### src/rtl/fir_xifu_mem_responder_if.sv
// fir_xifu_mem_responder_if: XIF mem/mem_result plus OBI data port bundle for the responder
interface fir_xifu_mem_responder_if #(
  parameter int ADDR_WIDTH = 32,
  parameter int ID_WIDTH   = 4
);
  logic                  clear_i;
  logic                  mem_valid_i;
  logic                  mem_ready_o;
  logic [ID_WIDTH-1:0]   mem_id_i;
  logic [ADDR_WIDTH-1:0] mem_addr_i;
  logic                  mem_we_i;
  logic [2:0]            mem_size_i;
  logic [3:0]            mem_be_i;
  logic [31:0]           mem_wdata_i;
  logic                  mem_resp_exc_o;
  logic [5:0]            mem_resp_exccode_o;
  logic                  mem_result_valid_o;
  logic [ID_WIDTH-1:0]   mem_result_id_o;
  logic [31:0]           mem_result_rdata_o;
  logic                  mem_result_err_o;
  logic                  obi_req_o;
  logic                  obi_gnt_i;
  logic [ADDR_WIDTH-1:0] obi_addr_o;
  logic                  obi_we_o;
  logic [3:0]            obi_be_o;
  logic [31:0]           obi_wdata_o;
  logic                  obi_rvalid_i;
  logic [31:0]           obi_rdata_i;
  logic                  obi_err_i;
  logic                  spurious_o;
  modport slave (
    input  clear_i, mem_valid_i, mem_id_i, mem_addr_i, mem_we_i, mem_size_i, mem_be_i, mem_wdata_i,
           obi_gnt_i, obi_rvalid_i, obi_rdata_i, obi_err_i,
    output mem_ready_o, mem_resp_exc_o, mem_resp_exccode_o, mem_result_valid_o, mem_result_id_o,
           mem_result_rdata_o, mem_result_err_o, obi_req_o, obi_addr_o, obi_we_o, obi_be_o,
           obi_wdata_o, spurious_o
  );
  modport master (
    output clear_i, mem_valid_i, mem_id_i, mem_addr_i, mem_we_i, mem_size_i, mem_be_i, mem_wdata_i,
           obi_gnt_i, obi_rvalid_i, obi_rdata_i, obi_err_i,
    input  mem_ready_o, mem_resp_exc_o, mem_resp_exccode_o, mem_result_valid_o, mem_result_id_o,
           mem_result_rdata_o, mem_result_err_o, obi_req_o, obi_addr_o, obi_we_o, obi_be_o,
           obi_wdata_o, spurious_o
  );
endinterface

### src/rtl/fir_xifu_mem_responder.sv
// fir_xifu_mem_responder: checks XIF memory requests, forwards legal ones to OBI, returns results in order
module fir_xifu_mem_responder #(
  parameter int                    ADDR_WIDTH      = 32,
  parameter int                    DATA_WIDTH      = 32,
  parameter int                    ID_WIDTH        = 4,
  parameter int                    MAX_OUTSTANDING = 2,
  parameter logic [ADDR_WIDTH-1:0] PMA_BASE        = 32'h1000_0000,
  parameter logic [ADDR_WIDTH-1:0] PMA_SIZE        = 32'h0001_0000
) (
  input logic clk_i,
  input logic rst_ni,
  fir_xifu_mem_responder_if.slave bus
);
  localparam int CW = $clog2(MAX_OUTSTANDING + 1);
  localparam int PW = MAX_OUTSTANDING > 1 ? $clog2(MAX_OUTSTANDING) : 1;
  localparam logic [ADDR_WIDTH:0] LO = {1'b0, PMA_BASE};
  localparam logic [ADDR_WIDTH:0] HI = LO + {1'b0, PMA_SIZE};

  logic [ID_WIDTH-1:0] fid_q [MAX_OUTSTANDING];
  logic                fwe_q [MAX_OUTSTANDING];
  logic [CW-1:0]       count_q, count_d;
  logic [PW-1:0]       wptr_q, wptr_d, rptr_q, rptr_d;
  logic                res_valid_q, res_err_q, spurious_q, spurious_d;
  logic [ID_WIDTH-1:0] res_id_q;
  logic [31:0]         res_rdata_q;
  logic                mis, oor, fault, full, empty, push, pop, flush;

  // Alignment/range fault check; misalignment (including bad sizes) wins over range.
  assign mis = !(bus.mem_size_i inside {3'd1, 3'd2, 3'd4}) ||
               (bus.mem_size_i == 3'd2 && bus.mem_addr_i[0]) ||
               (bus.mem_size_i == 3'd4 && bus.mem_addr_i[1:0] != 2'b00);
  assign oor   = {1'b0, bus.mem_addr_i} < LO || {1'b0, bus.mem_addr_i} >= HI;
  assign fault = bus.mem_valid_i && (mis || oor);
  assign full  = count_q == CW'(MAX_OUTSTANDING);
  assign empty = count_q == '0;
  assign push  = bus.obi_req_o && bus.obi_gnt_i;
  assign pop   = bus.obi_rvalid_i && !empty;
  assign flush = !rst_ni || bus.clear_i;

  assign bus.obi_req_o          = bus.mem_valid_i && !full && !fault;
  assign bus.mem_ready_o        = fault || push;
  assign bus.mem_resp_exc_o     = fault;
  assign bus.mem_resp_exccode_o = !fault ? 6'd0 : mis ? (bus.mem_we_i ? 6'd6 : 6'd4) : (bus.mem_we_i ? 6'd7 : 6'd5);
  assign bus.obi_addr_o         = {bus.mem_addr_i[ADDR_WIDTH-1:2], 2'b00};
  assign bus.obi_we_o           = bus.mem_we_i;
  assign bus.obi_be_o           = bus.mem_be_i;
  assign bus.obi_wdata_o        = bus.mem_wdata_i;
  assign bus.mem_result_valid_o = res_valid_q;
  assign bus.mem_result_id_o    = res_id_q;
  assign bus.mem_result_rdata_o = res_rdata_q;
  assign bus.mem_result_err_o   = res_err_q;
  assign bus.spurious_o         = spurious_q;

  // Next-state for the outstanding-transaction FIFO bookkeeping and the sticky spurious flag.
  always_comb begin
    count_d    = count_q + CW'(push) - CW'(pop);
    wptr_d     = push ? (wptr_q == PW'(MAX_OUTSTANDING - 1) ? '0 : wptr_q + 1'b1) : wptr_q;
    rptr_d     = pop ? (rptr_q == PW'(MAX_OUTSTANDING - 1) ? '0 : rptr_q + 1'b1) : rptr_q;
    spurious_d = spurious_q || (bus.obi_rvalid_i && empty);
  end

  // FIFO payload storage needs no reset; validity is tracked by the count.
  always_ff @(posedge clk_i) begin
    if (push) begin
      fid_q[wptr_q] <= bus.mem_id_i;
      fwe_q[wptr_q] <= bus.mem_we_i;
    end
  end

  // State registers and the one-cycle-delayed result; clear_i behaves exactly like reset.
  always_ff @(posedge clk_i) begin
    if (flush) begin
      count_q     <= '0;
      wptr_q      <= '0;
      rptr_q      <= '0;
      spurious_q  <= 1'b0;
      res_valid_q <= 1'b0;
      res_id_q    <= '0;
      res_rdata_q <= '0;
      res_err_q   <= 1'b0;
    end else begin
      count_q     <= count_d;
      wptr_q      <= wptr_d;
      rptr_q      <= rptr_d;
      spurious_q  <= spurious_d;
      res_valid_q <= pop;
      if (pop) begin
        res_id_q    <= fid_q[rptr_q];
        res_rdata_q <= fwe_q[rptr_q] ? 32'd0 : bus.obi_rdata_i;
        res_err_q   <= bus.obi_err_i;
      end
    end
  end
endmodule

### src/flat_wrapper.sv
// flat-port wrapper written by rule: the top's interface ports become plain ports
module fir_xifu_mem_responder_flat 
#(
  parameter int                    ADDR_WIDTH      = 32,
  parameter int                    DATA_WIDTH      = 32,
  parameter int                    ID_WIDTH        = 4,
  parameter int                    MAX_OUTSTANDING = 2,
  parameter logic [ADDR_WIDTH-1:0] PMA_BASE        = 32'h1000_0000,
  parameter logic [ADDR_WIDTH-1:0] PMA_SIZE        = 32'h0001_0000
)
  (clk_i, rst_ni, bus_clear_i, bus_mem_valid_i, bus_mem_id_i, bus_mem_addr_i, bus_mem_we_i, bus_mem_size_i, bus_mem_be_i, bus_mem_wdata_i, bus_obi_gnt_i, bus_obi_rvalid_i, bus_obi_rdata_i, bus_obi_err_i, bus_mem_ready_o, bus_mem_resp_exc_o, bus_mem_resp_exccode_o, bus_mem_result_valid_o, bus_mem_result_id_o, bus_mem_result_rdata_o, bus_mem_result_err_o, bus_obi_req_o, bus_obi_addr_o, bus_obi_we_o, bus_obi_be_o, bus_obi_wdata_o, bus_spurious_o);
  fir_xifu_mem_responder_if #(.ADDR_WIDTH(ADDR_WIDTH), .ID_WIDTH(ID_WIDTH)) bus_i ();
  input logic clk_i;
  input logic rst_ni;
  input wire logic [$bits(bus_i.clear_i)-1:0] bus_clear_i;
  input wire logic [$bits(bus_i.mem_valid_i)-1:0] bus_mem_valid_i;
  input wire logic [$bits(bus_i.mem_id_i)-1:0] bus_mem_id_i;
  input wire logic [$bits(bus_i.mem_addr_i)-1:0] bus_mem_addr_i;
  input wire logic [$bits(bus_i.mem_we_i)-1:0] bus_mem_we_i;
  input wire logic [$bits(bus_i.mem_size_i)-1:0] bus_mem_size_i;
  input wire logic [$bits(bus_i.mem_be_i)-1:0] bus_mem_be_i;
  input wire logic [$bits(bus_i.mem_wdata_i)-1:0] bus_mem_wdata_i;
  input wire logic [$bits(bus_i.obi_gnt_i)-1:0] bus_obi_gnt_i;
  input wire logic [$bits(bus_i.obi_rvalid_i)-1:0] bus_obi_rvalid_i;
  input wire logic [$bits(bus_i.obi_rdata_i)-1:0] bus_obi_rdata_i;
  input wire logic [$bits(bus_i.obi_err_i)-1:0] bus_obi_err_i;
  output wire logic [$bits(bus_i.mem_ready_o)-1:0] bus_mem_ready_o;
  output wire logic [$bits(bus_i.mem_resp_exc_o)-1:0] bus_mem_resp_exc_o;
  output wire logic [$bits(bus_i.mem_resp_exccode_o)-1:0] bus_mem_resp_exccode_o;
  output wire logic [$bits(bus_i.mem_result_valid_o)-1:0] bus_mem_result_valid_o;
  output wire logic [$bits(bus_i.mem_result_id_o)-1:0] bus_mem_result_id_o;
  output wire logic [$bits(bus_i.mem_result_rdata_o)-1:0] bus_mem_result_rdata_o;
  output wire logic [$bits(bus_i.mem_result_err_o)-1:0] bus_mem_result_err_o;
  output wire logic [$bits(bus_i.obi_req_o)-1:0] bus_obi_req_o;
  output wire logic [$bits(bus_i.obi_addr_o)-1:0] bus_obi_addr_o;
  output wire logic [$bits(bus_i.obi_we_o)-1:0] bus_obi_we_o;
  output wire logic [$bits(bus_i.obi_be_o)-1:0] bus_obi_be_o;
  output wire logic [$bits(bus_i.obi_wdata_o)-1:0] bus_obi_wdata_o;
  output wire logic [$bits(bus_i.spurious_o)-1:0] bus_spurious_o;
  assign bus_i.clear_i = bus_clear_i;
  assign bus_i.mem_valid_i = bus_mem_valid_i;
  assign bus_i.mem_id_i = bus_mem_id_i;
  assign bus_i.mem_addr_i = bus_mem_addr_i;
  assign bus_i.mem_we_i = bus_mem_we_i;
  assign bus_i.mem_size_i = bus_mem_size_i;
  assign bus_i.mem_be_i = bus_mem_be_i;
  assign bus_i.mem_wdata_i = bus_mem_wdata_i;
  assign bus_i.obi_gnt_i = bus_obi_gnt_i;
  assign bus_i.obi_rvalid_i = bus_obi_rvalid_i;
  assign bus_i.obi_rdata_i = bus_obi_rdata_i;
  assign bus_i.obi_err_i = bus_obi_err_i;
  assign bus_mem_ready_o = bus_i.mem_ready_o;
  assign bus_mem_resp_exc_o = bus_i.mem_resp_exc_o;
  assign bus_mem_resp_exccode_o = bus_i.mem_resp_exccode_o;
  assign bus_mem_result_valid_o = bus_i.mem_result_valid_o;
  assign bus_mem_result_id_o = bus_i.mem_result_id_o;
  assign bus_mem_result_rdata_o = bus_i.mem_result_rdata_o;
  assign bus_mem_result_err_o = bus_i.mem_result_err_o;
  assign bus_obi_req_o = bus_i.obi_req_o;
  assign bus_obi_addr_o = bus_i.obi_addr_o;
  assign bus_obi_we_o = bus_i.obi_we_o;
  assign bus_obi_be_o = bus_i.obi_be_o;
  assign bus_obi_wdata_o = bus_i.obi_wdata_o;
  assign bus_spurious_o = bus_i.spurious_o;
  fir_xifu_mem_responder #(.ADDR_WIDTH(ADDR_WIDTH), .DATA_WIDTH(DATA_WIDTH), .ID_WIDTH(ID_WIDTH), .MAX_OUTSTANDING(MAX_OUTSTANDING), .PMA_BASE(PMA_BASE), .PMA_SIZE(PMA_SIZE)) u_core (.clk_i(clk_i), .rst_ni(rst_ni), .bus(bus_i));
endmodule
### config.mk
export PLATFORM = ihp-sg13g2
export DESIGN_NAME = fir_xifu_mem_responder_flat
export DESIGN_NICKNAME = d
export VERILOG_FILES = /design/src/rtl/fir_xifu_mem_responder_if.sv /design/src/rtl/fir_xifu_mem_responder.sv /design/src/flat_wrapper.sv
export SDC_FILE = /design/constraint.sdc
export NUM_CORES = 1
export LEC_CHECK = 0
export ABC_AREA = 1
export BUFFER_PORTS_ARGS = -buffer_cell sg13g2_buf_2
export CAP_MARGIN = 25
export CORE_MARGIN = 17
export CORE_UTILIZATION = 43
export DETAILED_ROUTE_END_ITERATION = 10
export PLACE_DENSITY = 0.83
export SLEW_MARGIN = 20
export SYNTH_ARGS = -nofsm -noshare
export SYNTH_HDL_FRONTEND = slang
export SYNTH_SLANG_ARGS = --single-unit
export TNS_END_PERCENT = 30
### constraint.sdc
create_clock -name clk_i -period 1.4 [get_ports clk_i]
set_clock_uncertainty 0.1 [all_clocks]
set_input_delay 0.07 -clock clk_i [delete_from_list [all_inputs] [get_ports clk_i]]
set_output_delay 0.07 -clock clk_i [all_outputs]
set_load 0.05 [all_outputs]
* Word-level counts from Yosys, hierarchy flattened *
Memories as Yosys holds them, arrays and structs flattened. A register that Yosys moved wholly into a read port is not among the register bits.
Index checks and enable logic that the tools add are counted.

operators by class
  multiply operators = 0
  divide/modulo/power cells = 0
  add/sub/neg operators = 4
  eq/ne operators = 4
  reductions and logical operators = 23
  bitwise logic cells = 0
  multiplexer cells = 11
  shift-type cells = 0
  magnitude comparators = 2

operator list
  operator                                                              number
  greater-or-equal comparator 32 x 29 -> 1 bit (second input constant)  1
  < comparator 32 x 29 -> 1 bit (second input constant)                 1
  two-way mux 32 bit                                                    1
  two-way mux 6 bit                                                     2
  logical AND 1 bit                                                     8
  logical OR 1 bit                                                      7
  two-way mux 1 bit                                                     6
  logical NOT 1 bit                                                     5
  two-way mux 2 bit                                                     2
  equality test 3 x 1 -> 1 bit (second input constant)                  1
  equality test 3 x 2 -> 1 bit (second input constant)                  1
  equality test 3 bit (second input constant)                           1
  nonzero test 3 bit                                                    1
  adder 1 bit (second input constant)                                   2
  adder 2 x 1 -> 2 bit                                                  1
  equality test 2 bit (second input constant)                           1
  logical NOT 2 bit                                                     1
  nonzero test 2 bit                                                    1
  subtractor 2 x 1 -> 2 bit                                             1

word-level totals
  output and inout port bits = 117
  flip-flop bits (word level) = 39
  latch bits = 0
  bits in writable memories = 10
  bits in read-only memories = 0
  memories kept = 2

memories
  memory        words  width  read ports  clocked after memory_dff  write ports  RTL line                      source
  u_core.fid_q  2      4      1           1                         1            fir_xifu_mem_responder.sv:19  logic [ID_WIDTH-1:0] fid_q [MAX_OUTSTANDING];
  u_core.fwe_q  2      1      1           1                         1            fir_xifu_mem_responder.sv:20  logic fwe_q [MAX_OUTSTANDING];

* Depth between registers and ports, before layout *
Gate-level depths: netlist of the first run.

  word-level depth = 12
  mapped depth = 10
  gate-level depth less buffers = 10

* Worst setup path before layout of the first run *
OpenSTA, ideal clock, no wires.

  path type = in2out
  from = in bus_mem_size_i[2]
  to = out bus_mem_resp_exccode_o[0]
  required time = 1.230 ns
  setup slack = 0.038 ns
  arrival time = 1.192 ns
  cell stages on the path = 8
  cells stage by stage = inv_2 > nor2_1 > nor2_2 > nor2b_2 > nor2_1 > nor2_1 > inv_1 > nor2_1

on the way
  word-level cells in the longest chain between the ends = 8

ends and longest elaborated chain
  item                                                  RTL line                      source
  start: declaration                                    flat_wrapper.sv:20            input wire logic [$bits(bus_i.mem_size_i)-1:0] bus_mem_size_i;
  equality test 3 x 1 -> 1 bit (tied with other cells)  fir_xifu_mem_responder.sv:29  assign mis = !(bus.mem_size_i inside {3'd1, 3'd2, 3'd4}) ||
  nonzero test 3 bit                                    fir_xifu_mem_responder.sv:29
  logical NOT 1 bit                                     fir_xifu_mem_responder.sv:29
  logical OR 1 bit                                      fir_xifu_mem_responder.sv:29
  logical OR 1 bit *                                    fir_xifu_mem_responder.sv:30  (bus.mem_size_i == 3'd2 && bus.mem_addr_i[0]) ||
  logical OR 1 bit *                                    fir_xifu_mem_responder.sv:33  assign fault = bus.mem_valid_i && (mis || oor);
  logical AND 1 bit *                                   fir_xifu_mem_responder.sv:33
  named net bus_mem_resp_exc_o                          flat_wrapper.sv:28            output wire logic [$bits(bus_i.mem_resp_exc_o)-1:0] bus_mem_resp_exc_o;
  two-way mux 6 bit *                                   fir_xifu_mem_responder.sv:43  assign bus.mem_resp_exccode_o = !fault ? 6'd0 : mis ? (bus.mem_we_i ? 6'd6 : 6'd4) : (bus.mem_we_i ? 6'd7 : 6' ...
  end: declaration                                      flat_wrapper.sv:29            output wire logic [$bits(bus_i.mem_resp_exccode_o)-1:0] bus_mem_resp_exccode_o;

Mark *: on every way through the listed nets, which the timed path passes. The rest lies on a longest branch.

* Worst setup path in the final report of the first run *
  from = reg u_core.count_q[0]
  to = out bus_mem_ready_o

on the way
  word-level cells in the longest chain between the ends = 6

ends and longest elaborated chain
  item                            RTL line                      source
  start: declaration              fir_xifu_mem_responder.sv:21  logic [CW-1:0] count_q, count_d;
  start signal: assignment        fir_xifu_mem_responder.sv:82  count_q <= count_d;
  equality test 2 bit             fir_xifu_mem_responder.sv:34  assign full = count_q == CW'(MAX_OUTSTANDING);
  logical NOT 1 bit               fir_xifu_mem_responder.sv:40  assign bus.obi_req_o = bus.mem_valid_i && !full && !fault;
  logical AND 1 bit (2 in a row)  fir_xifu_mem_responder.sv:40
  logical AND 1 bit               fir_xifu_mem_responder.sv:36  assign push = bus.obi_req_o && bus.obi_gnt_i;
  logical OR 1 bit                fir_xifu_mem_responder.sv:41  assign bus.mem_ready_o = fault || push;
  end: declaration                flat_wrapper.sv:27            output wire logic [$bits(bus_i.mem_ready_o)-1:0] bus_mem_ready_o;

No other way between the ends.

==> flow_summary_export.csv, run 1 <==
group,metric,value,unit
routing,metal4_length,610,um
routing,via_count,2661,
clock_network,clk_pin_slew_worst_paths,50,ps
logic_synthesis,synth-seq-area-share,52.59,%
pwr,ir_drop,3.075,mV
layout,final_cells,513,
clock_network,cts_sinks,54,
pwr,power_leakage,325.4,nW
place,place_congestion,0.5097,
critical_path,worstPathArrival,1110,ps
routing,final_antenna_net_count,0,
logic_synthesis,synthCells,345,
floorplanning,start_util,44.21,%
critical_path,r2r_start,"u_core.count_q[0]",
logic_synthesis,yosys_warnings,1,
global_routing,grt_start_max_net_pins,9,
floorplanning,tap_cells,0,
layout,drive_gt1_share,31.77,%
place,portBuffers,126,
logic_synthesis,ys_types,24,
critical_path,worst_ep_required_time,1230,ps
sta,finalMaxSlewViolations,0,
floorplanning,pin_count,232,
layout,finish.net_count,628,
routing,wire_per_inst,23.43,um
sta,min_period,1284,ps
sta,rsz0062_at_grt,"no",
global_routing,antenna_found_initial,0,
routing,viasPerCell,5.187,
sta,hold_violations,0,
critical_path,critPathLaunch,"u_core.count_q[0]",
floorplanning,die_h,142.2,um
global_routing,grt_pass1_vias,2651,
sta,fmax,0.7791,GHz
logic_synthesis,syn_area,5031,um^2
routing,dr_wl_metal3,3894,um
place,place_ws,178.9,ps
routing,finalWirelength,12020,um
global_routing,grt-ovfl-total,0,
place,hpwl,9081,um
sta,worst-slew-pin-transition,195.6,ps
routing,drt_iter0_markers,198,
pwr,p_per_area,425.6,nW/um^2
global_routing,grt_first_pass_wirelength,18120,um
routing,first_pass_iters,4,
min_path,worstHoldPathType,"input pin to output port",
layout,areaGrowthSynthToFinish,36.89,%
layout,fin_area,6887,um^2
layout,num_antenna_cells,0,
clock_network,clock_latency,230,ps
sta,fin_hold_ws,40.04,ps
critical_path,crit_path_max_fanout,4,
floorplanning,dieArea,20210,um^2
logic_synthesis,synth-seq-cells,54,
sta,timing.final.ws_setup,116.5,ps
floorplanning,core,11380,um^2
routing,metal2_length,7517,um
critical_path,start_kind,"flip-flop",
clock_network,cts-htree-levels,3,
clock_network,cts_tree,"done",
logic_synthesis,syn_area_per_cell,14.58,um^2
floorplanning,die_x,142.2,um
global_routing,grt_use_total,8.007,%
status,outcome,"finished clean",
clock_network,cts_root_buffer,"buf_4",
critical_path,crit_type,"flip-flop to output port",
sta,min_period_over_period,91.68,%
routing,drc,0,
place,postPlaceCellArea,6087,um^2
sta,setup_viol,0,
sta,drv_fanout,0,
floorplanning,std_cell_rows,28,
sta,slew-limit-headroom,92.20,%
sta,tns,0,ps
run,maxCapViolations,0,
clock_network,cts_buffer_depth,2,
min_path,min_from,"bus_mem_addr_i[4]",
clock_network,cts_buffers,9,
critical_path,cp-end-kind,"output port",
place,dp_cells,462,
==> cells in the mapped netlist <==
cell type | number | area share (%)
buf_2 | 8 | 1.4
o21ai_1 | 18 | 3.2
nand2_1 | 23 | 3.3
dfrbpq_1 | 54 | 53
buf_1 | 79 | 11
a21oi_1 | 13 | 2.3
nor2_2 | 14 | 3.0
nor2b_2 | 1 | 0.25
inv_1 | 24 | 2.6
a21oi_2 | 2 | 0.58
nand2b_1 | 1 | 0.18
a22oi_1 | 32 | 6.9
buf_4 | 1 | 0.29
and2_1 | 1 | 0.18
nand3_1 | 5 | 0.90
nand2_2 | 5 | 1.1
nor2b_1 | 2 | 0.36
inv_2 | 3 | 0.43
tielo | 1 | 0.14
nor3_1 | 1 | 0.18
nor3_2 | 1 | 0.32
nor2_1 | 53 | 7.6
tiehi | 1 | 0.14
nand4_1 | 2 | 0.43
==> flip-flops by register name, indices dropped and copies added (netlist names), 2 cells and up, named ones only <==
name	flops
u_core.count_q	2
u_core.bus.mem_result_id_o	4
u_core.fwe_q	2
u_core.fid_q	8
u_core.bus.mem_result_rdata_o	32
==> placed cells by master (no fill, tap or decap), types with 18 or more instances in the layout <==
| cell | instances |
|---|---|
| nand2_1 | 22 |
| buf_1 | 21 |
| tiehi | 54 |
| buf_2 | 127 |
| nor2_1 | 53 |
| inv_1 | 26 |
| dfrbpq_1 | 54 |
| dlygate4sd3_1 | 40 |
| a22oi_1 | 32 |
| o21ai_1 | 18 |
==> final timing paths <==
kind,to,cells after the start,slack (ps)
max,bus_mem_ready_o,7,120
min,bus_obi_addr_o[4],0,40
max reg2reg,u_core.fid_q[1][2],7,150
min reg2reg,u_core.bus.spurious_o,2,190
==> metal layers <==
| metal | vias up | global-route usage [%] | part of all wire (%) |
|---|---|---|---|
| Metal5 | - | 0 | 0 |
| Metal4 | 0 | 0.7407 | 5.1 |
| Metal3 | 88 | 9.297 | 32 |
| Metal1 | 1364 | - | - |
| Metal2 | 1209 | 23.87 | 63 |
==> per-stage QoR <==
step           util [%]  power [mW]
2_1_floorplan         -       2.378
3_3_place_gp      53.49       2.319
3_5_place_dp      53.49       2.323
4_1_cts           60.48       2.951
5_1_grt           60.52       3.020
6_report          60.52       2.932
==> worst max-delay path: stages, from the launching register on <==
cell and delay (ps):
dfrbpq_1 190, inv_1 60, a21oi_1 100, inv_1 70, nor3_2 170, nand2_2 90, nand2_1 50, buf_2 150
==> kinds of logic (layout without fill, tap and decap cells) <==
group / count (synthesis) / after routing / share of synthesized area (%)
buf+inv: 115 / 226 / 16.16
simple gates: 109 / 109 / 17.89
compound gates: 65 / 65 / 13.07
flops: 54 / 54 / 52.59
other cells: 2 / 59 / 0.2886
==> where the power goes <==
part	internal, mW	switching (mW)	total, mW
registers	2.07	0.000385	2.07
logic	0.137	0.164	0.301
clock network	0.241	0.322	0.564
==> repair_timing <==
action	CTS	global route
hold endpoints to repair	46	0
hold buffers	40	0
setup buffers	0	0
endpoints found under the setup margin	0	3
resized for setup	0	2
==> final cells by class <==
cell class	instances	area (um^2)
timing repair buffer	188	1958
fill	593	4492
multi-input combinational	174	1562
clock inverter	2	10.89
inverter	27	152.4
tie	59	428.2
clock buffer	9	130.6
sequential	54	2645
Note: power is estimated with default switching activity, not from simulation.
==> run 2: changes to the inputs <==
--- a/config.mk
+++ b/config.mk
@@ -12,6 +12,7 @@
 export CORE_UTILIZATION = 43
 export DETAILED_ROUTE_END_ITERATION = 10
 export PLACE_DENSITY = 0.83
+export SETUP_SLACK_MARGIN = 0.2
 export SLEW_MARGIN = 20
 export SYNTH_ARGS = -nofsm -noshare
 export SYNTH_HDL_FRONTEND = slang
==> run 2 against run 1 <==
  * Sequential power hardly changed
  * Register-to-register slack better by 70 ps
  * Non-clock buffer count is 7 higher
  * Cell area is 1.9% higher
  * Core utilization is 1.1 points higher
  * Fmax is 8.5% higher
  * Combinational power is 1% higher
  * Total power is 0.25% lower
  * First-iteration DRC count is 2.5% lower
  * Worst setup slack better by 100 ps
  * Critical path type is now flip-flop to flip-flop
  * Critical endpoint is now u_core.fid_q[1][1]
  * Largest cell class unchanged
  * Highest routed layer unchanged
==> flow_summary_export.csv, run 2 (synthesis results as in run 1) <==
group,metric,value,unit
status,outcome,"finished clean",
critical_path,start_kind,"flip-flop",
clock_network,cts_root_buffer,"buf_4",
clock_network,cts_buffer_depth,2,
clock_network,cts-htree-levels,3,
critical_path,cpPeakStageDelay,200,ps
routing,routed.top_layer,"Metal4",
sta,min_period_over_period,84.50,%
sta,worst-slew-pin-transition,189.4,ps
floorplanning,pin_count,232,
routing,via_count,2606,
floorplanning,die_x,142.2,um
min_path,holdPathStages,4,
floorplanning,die_h,142.2,um
routing,dr_wl_metal3,3903,um
critical_path,cp_cell_sequence,"inv_2, a21oi_2, inv_2, nor3_2, nand3_1, buf_4, o21ai_1",
pwr,pwr-share-comb,10.4,%
layout,drive_gt1_share,34.23,%
critical_path,crit_buf_inv,3,
routing,drt_iter0_markers,193,
pwr,swShare,16.25,%
sta,fmax,0.8453,GHz
critical_path,critical_path_depth,7,
place,portBuffers,126,
critical_path,crit_type,"flip-flop to flip-flop",
layout,areaGrowthSynthToFinish,39.49,%
sta,slew-limit-headroom,92.45,%
critical_path,cp_slowest_cell,"dfrbpq_1",
place,hpwl,8851,um
routing,finalWirelength,11680,um
routing,drc,0,
layout,mostFrequentLayoutCell,"buf_2",
critical_path,critPathLaunch,"u_core.count_q[0]",
sta,hold_violations,0,
layout,largest_reg_flops,32,
pwr,clkPwrFrac,18.9,%
clock_network,cts_buffers,9,
critical_path,crit_path_max_fanout,8,
sta,rsz0062_at_grt,"yes",
floorplanning,std_cell_rows,28,
critical_path,cp-end-kind,"flip-flop",
floorplanning,core,11380,um^2
sta,finalMaxSlewViolations,0,
routing,wire_per_inst,22.45,um
routing,final_antenna_net_count,0,
clock_network,cts_tree,"done",
critical_path,r2r_start,"u_core.count_q[0]",
place,dp_cells,463,
sta,setup_viol,0,
floorplanning,start_util,44.21,%
pwr,power_switching,475.2,uW
global_routing,antenna_found_initial,0,
global_routing,grt_use_total,7.719,%
clock_network,cts_sinks,54,
layout,fill_cells,585,
layout,final_cells,520,
clock_network,clock_latency,230,ps
sta,drv_fanout,0,
global_routing,grt-ovfl-total,0,
layout,num_antenna_cells,0,
global_routing,grt_first_pass_wirelength,17420,um
global_routing,grt_pass1_vias,2608,
critical_path,worstPathArrival,1180,ps
critical_path,cpMostUsedCell,"inv_2",
layout,layout_common_cells,"129 x buf_2, 54 x tiehi, 53 x dfrbpq_1, 52 x nor2_1, 40 x dlygate4sd3_1",
pwr,p_int,2.449,mW
pwr,seqPwrFrac,70.7,%
sta,tns,0,ps
clock_network,clk_pin_slew_worst_paths,50,ps
critical_path,cp_top_family,"simple AND/OR/NAND/NOR gates",
floorplanning,tap_cells,0,
min_path,worstHoldPathType,"input pin to flip-flop",
layout,finish.net_count,635,
routing,viasPerCell,5.012,
run,maxCapViolations,0,
routing,first_pass_iters,4,
routing,metal4_length,446,um
min_path,min_from,"bus_clear_i",
critical_path,worst_ep_required_time,1400,ps
routing,metal2_length,7325,um
pwr,power,2.924,mW
sta,min_period,1183,ps
pwr,p_per_area,416.7,nW/um^2
pwr,ir_drop,5.546,mV
global_routing,grt_start_max_net_pins,9,
place,place_congestion,0.5110,
floorplanning,dieArea,20210,um^2
pwr,power_leakage,321.8,nW
critical_path,ff2ff_path_depth,7,
## run 2: cell types whose count changed in the layout (fill, tap and decap cells not counted), sizes merged
cell,before,now
buf,157,164
## run 2: tightest hold or removal path, stage by stage
cell and delay, ps:
buf_2 50, nor2b_1 40, inv_1 110, a21oi_2 50
## run 2: power by group through the flow
stage          registers [mW]  clock network, mW  logic (mW)
2_1_floorplan            2.10                  0       0.281
3_3_place_gp             2.10                  0       0.224
3_5_place_dp             2.10                  0       0.227
4_1_cts                  2.07              0.572       0.297
5_1_grt                  2.06              0.623       0.326
6_report                 2.07              0.552       0.305
## run 2: metrics by stage
| stage | instance area, um^2 | utilization (%) | setup WS, ps | hold WS (ps) |
|---|---|---|---|---|
| floorplan | 5458 | - | 162.4 | 68.90 |
| global placement | 6136 | 53.92 | 208.7 | 40.20 |
| detailed placement | 6136 | 53.92 | 179.1 | 40.20 |
| CTS | 6936 | 60.95 | 201.3 | 19.38 |
| global route | 7018 | 61.67 | 116.0 | 25.84 |
| finish | 7018 | 61.67 | 217.0 | 27.66 |
## run 2: final timing paths
check                  endpoint  slack, ps
min reg2reg     u_core.fwe_q[1]        190
max          u_core.fid_q[1][1]        220
max reg2reg  u_core.fid_q[1][1]        220
min               u_core.wptr_q         30
## run 2: final cells by class
cell class,count,area (um^2),area share [%]
Timing Repair Buffer,195,2067,29.45
Tie cell,59,428.2,6.101
Multi-Input combinational cell,174,1577,22.47
Inverter,27,157.9,2.249
Clock inverter,2,10.89,0.1551
Clock buffer,9,130.6,1.861
Sequential cell,54,2647,37.72
## run 2: what timing repair did
item,4_1_cts,5_1_grt
pin swaps,0,4
hold buffers,40,0
gates resized for setup,1,11
endpoints found under the setup margin,1,32
hold endpoints to repair,45,0
setup buffers,0,6
## run 2: routing by layer
metal / up-vias / track usage (%)
Metal1: 1384 / -
Metal5: - / 0
Metal3: 80 / 9.865
Metal2: 1142 / 22.11
Metal4: 0 / 0.4398
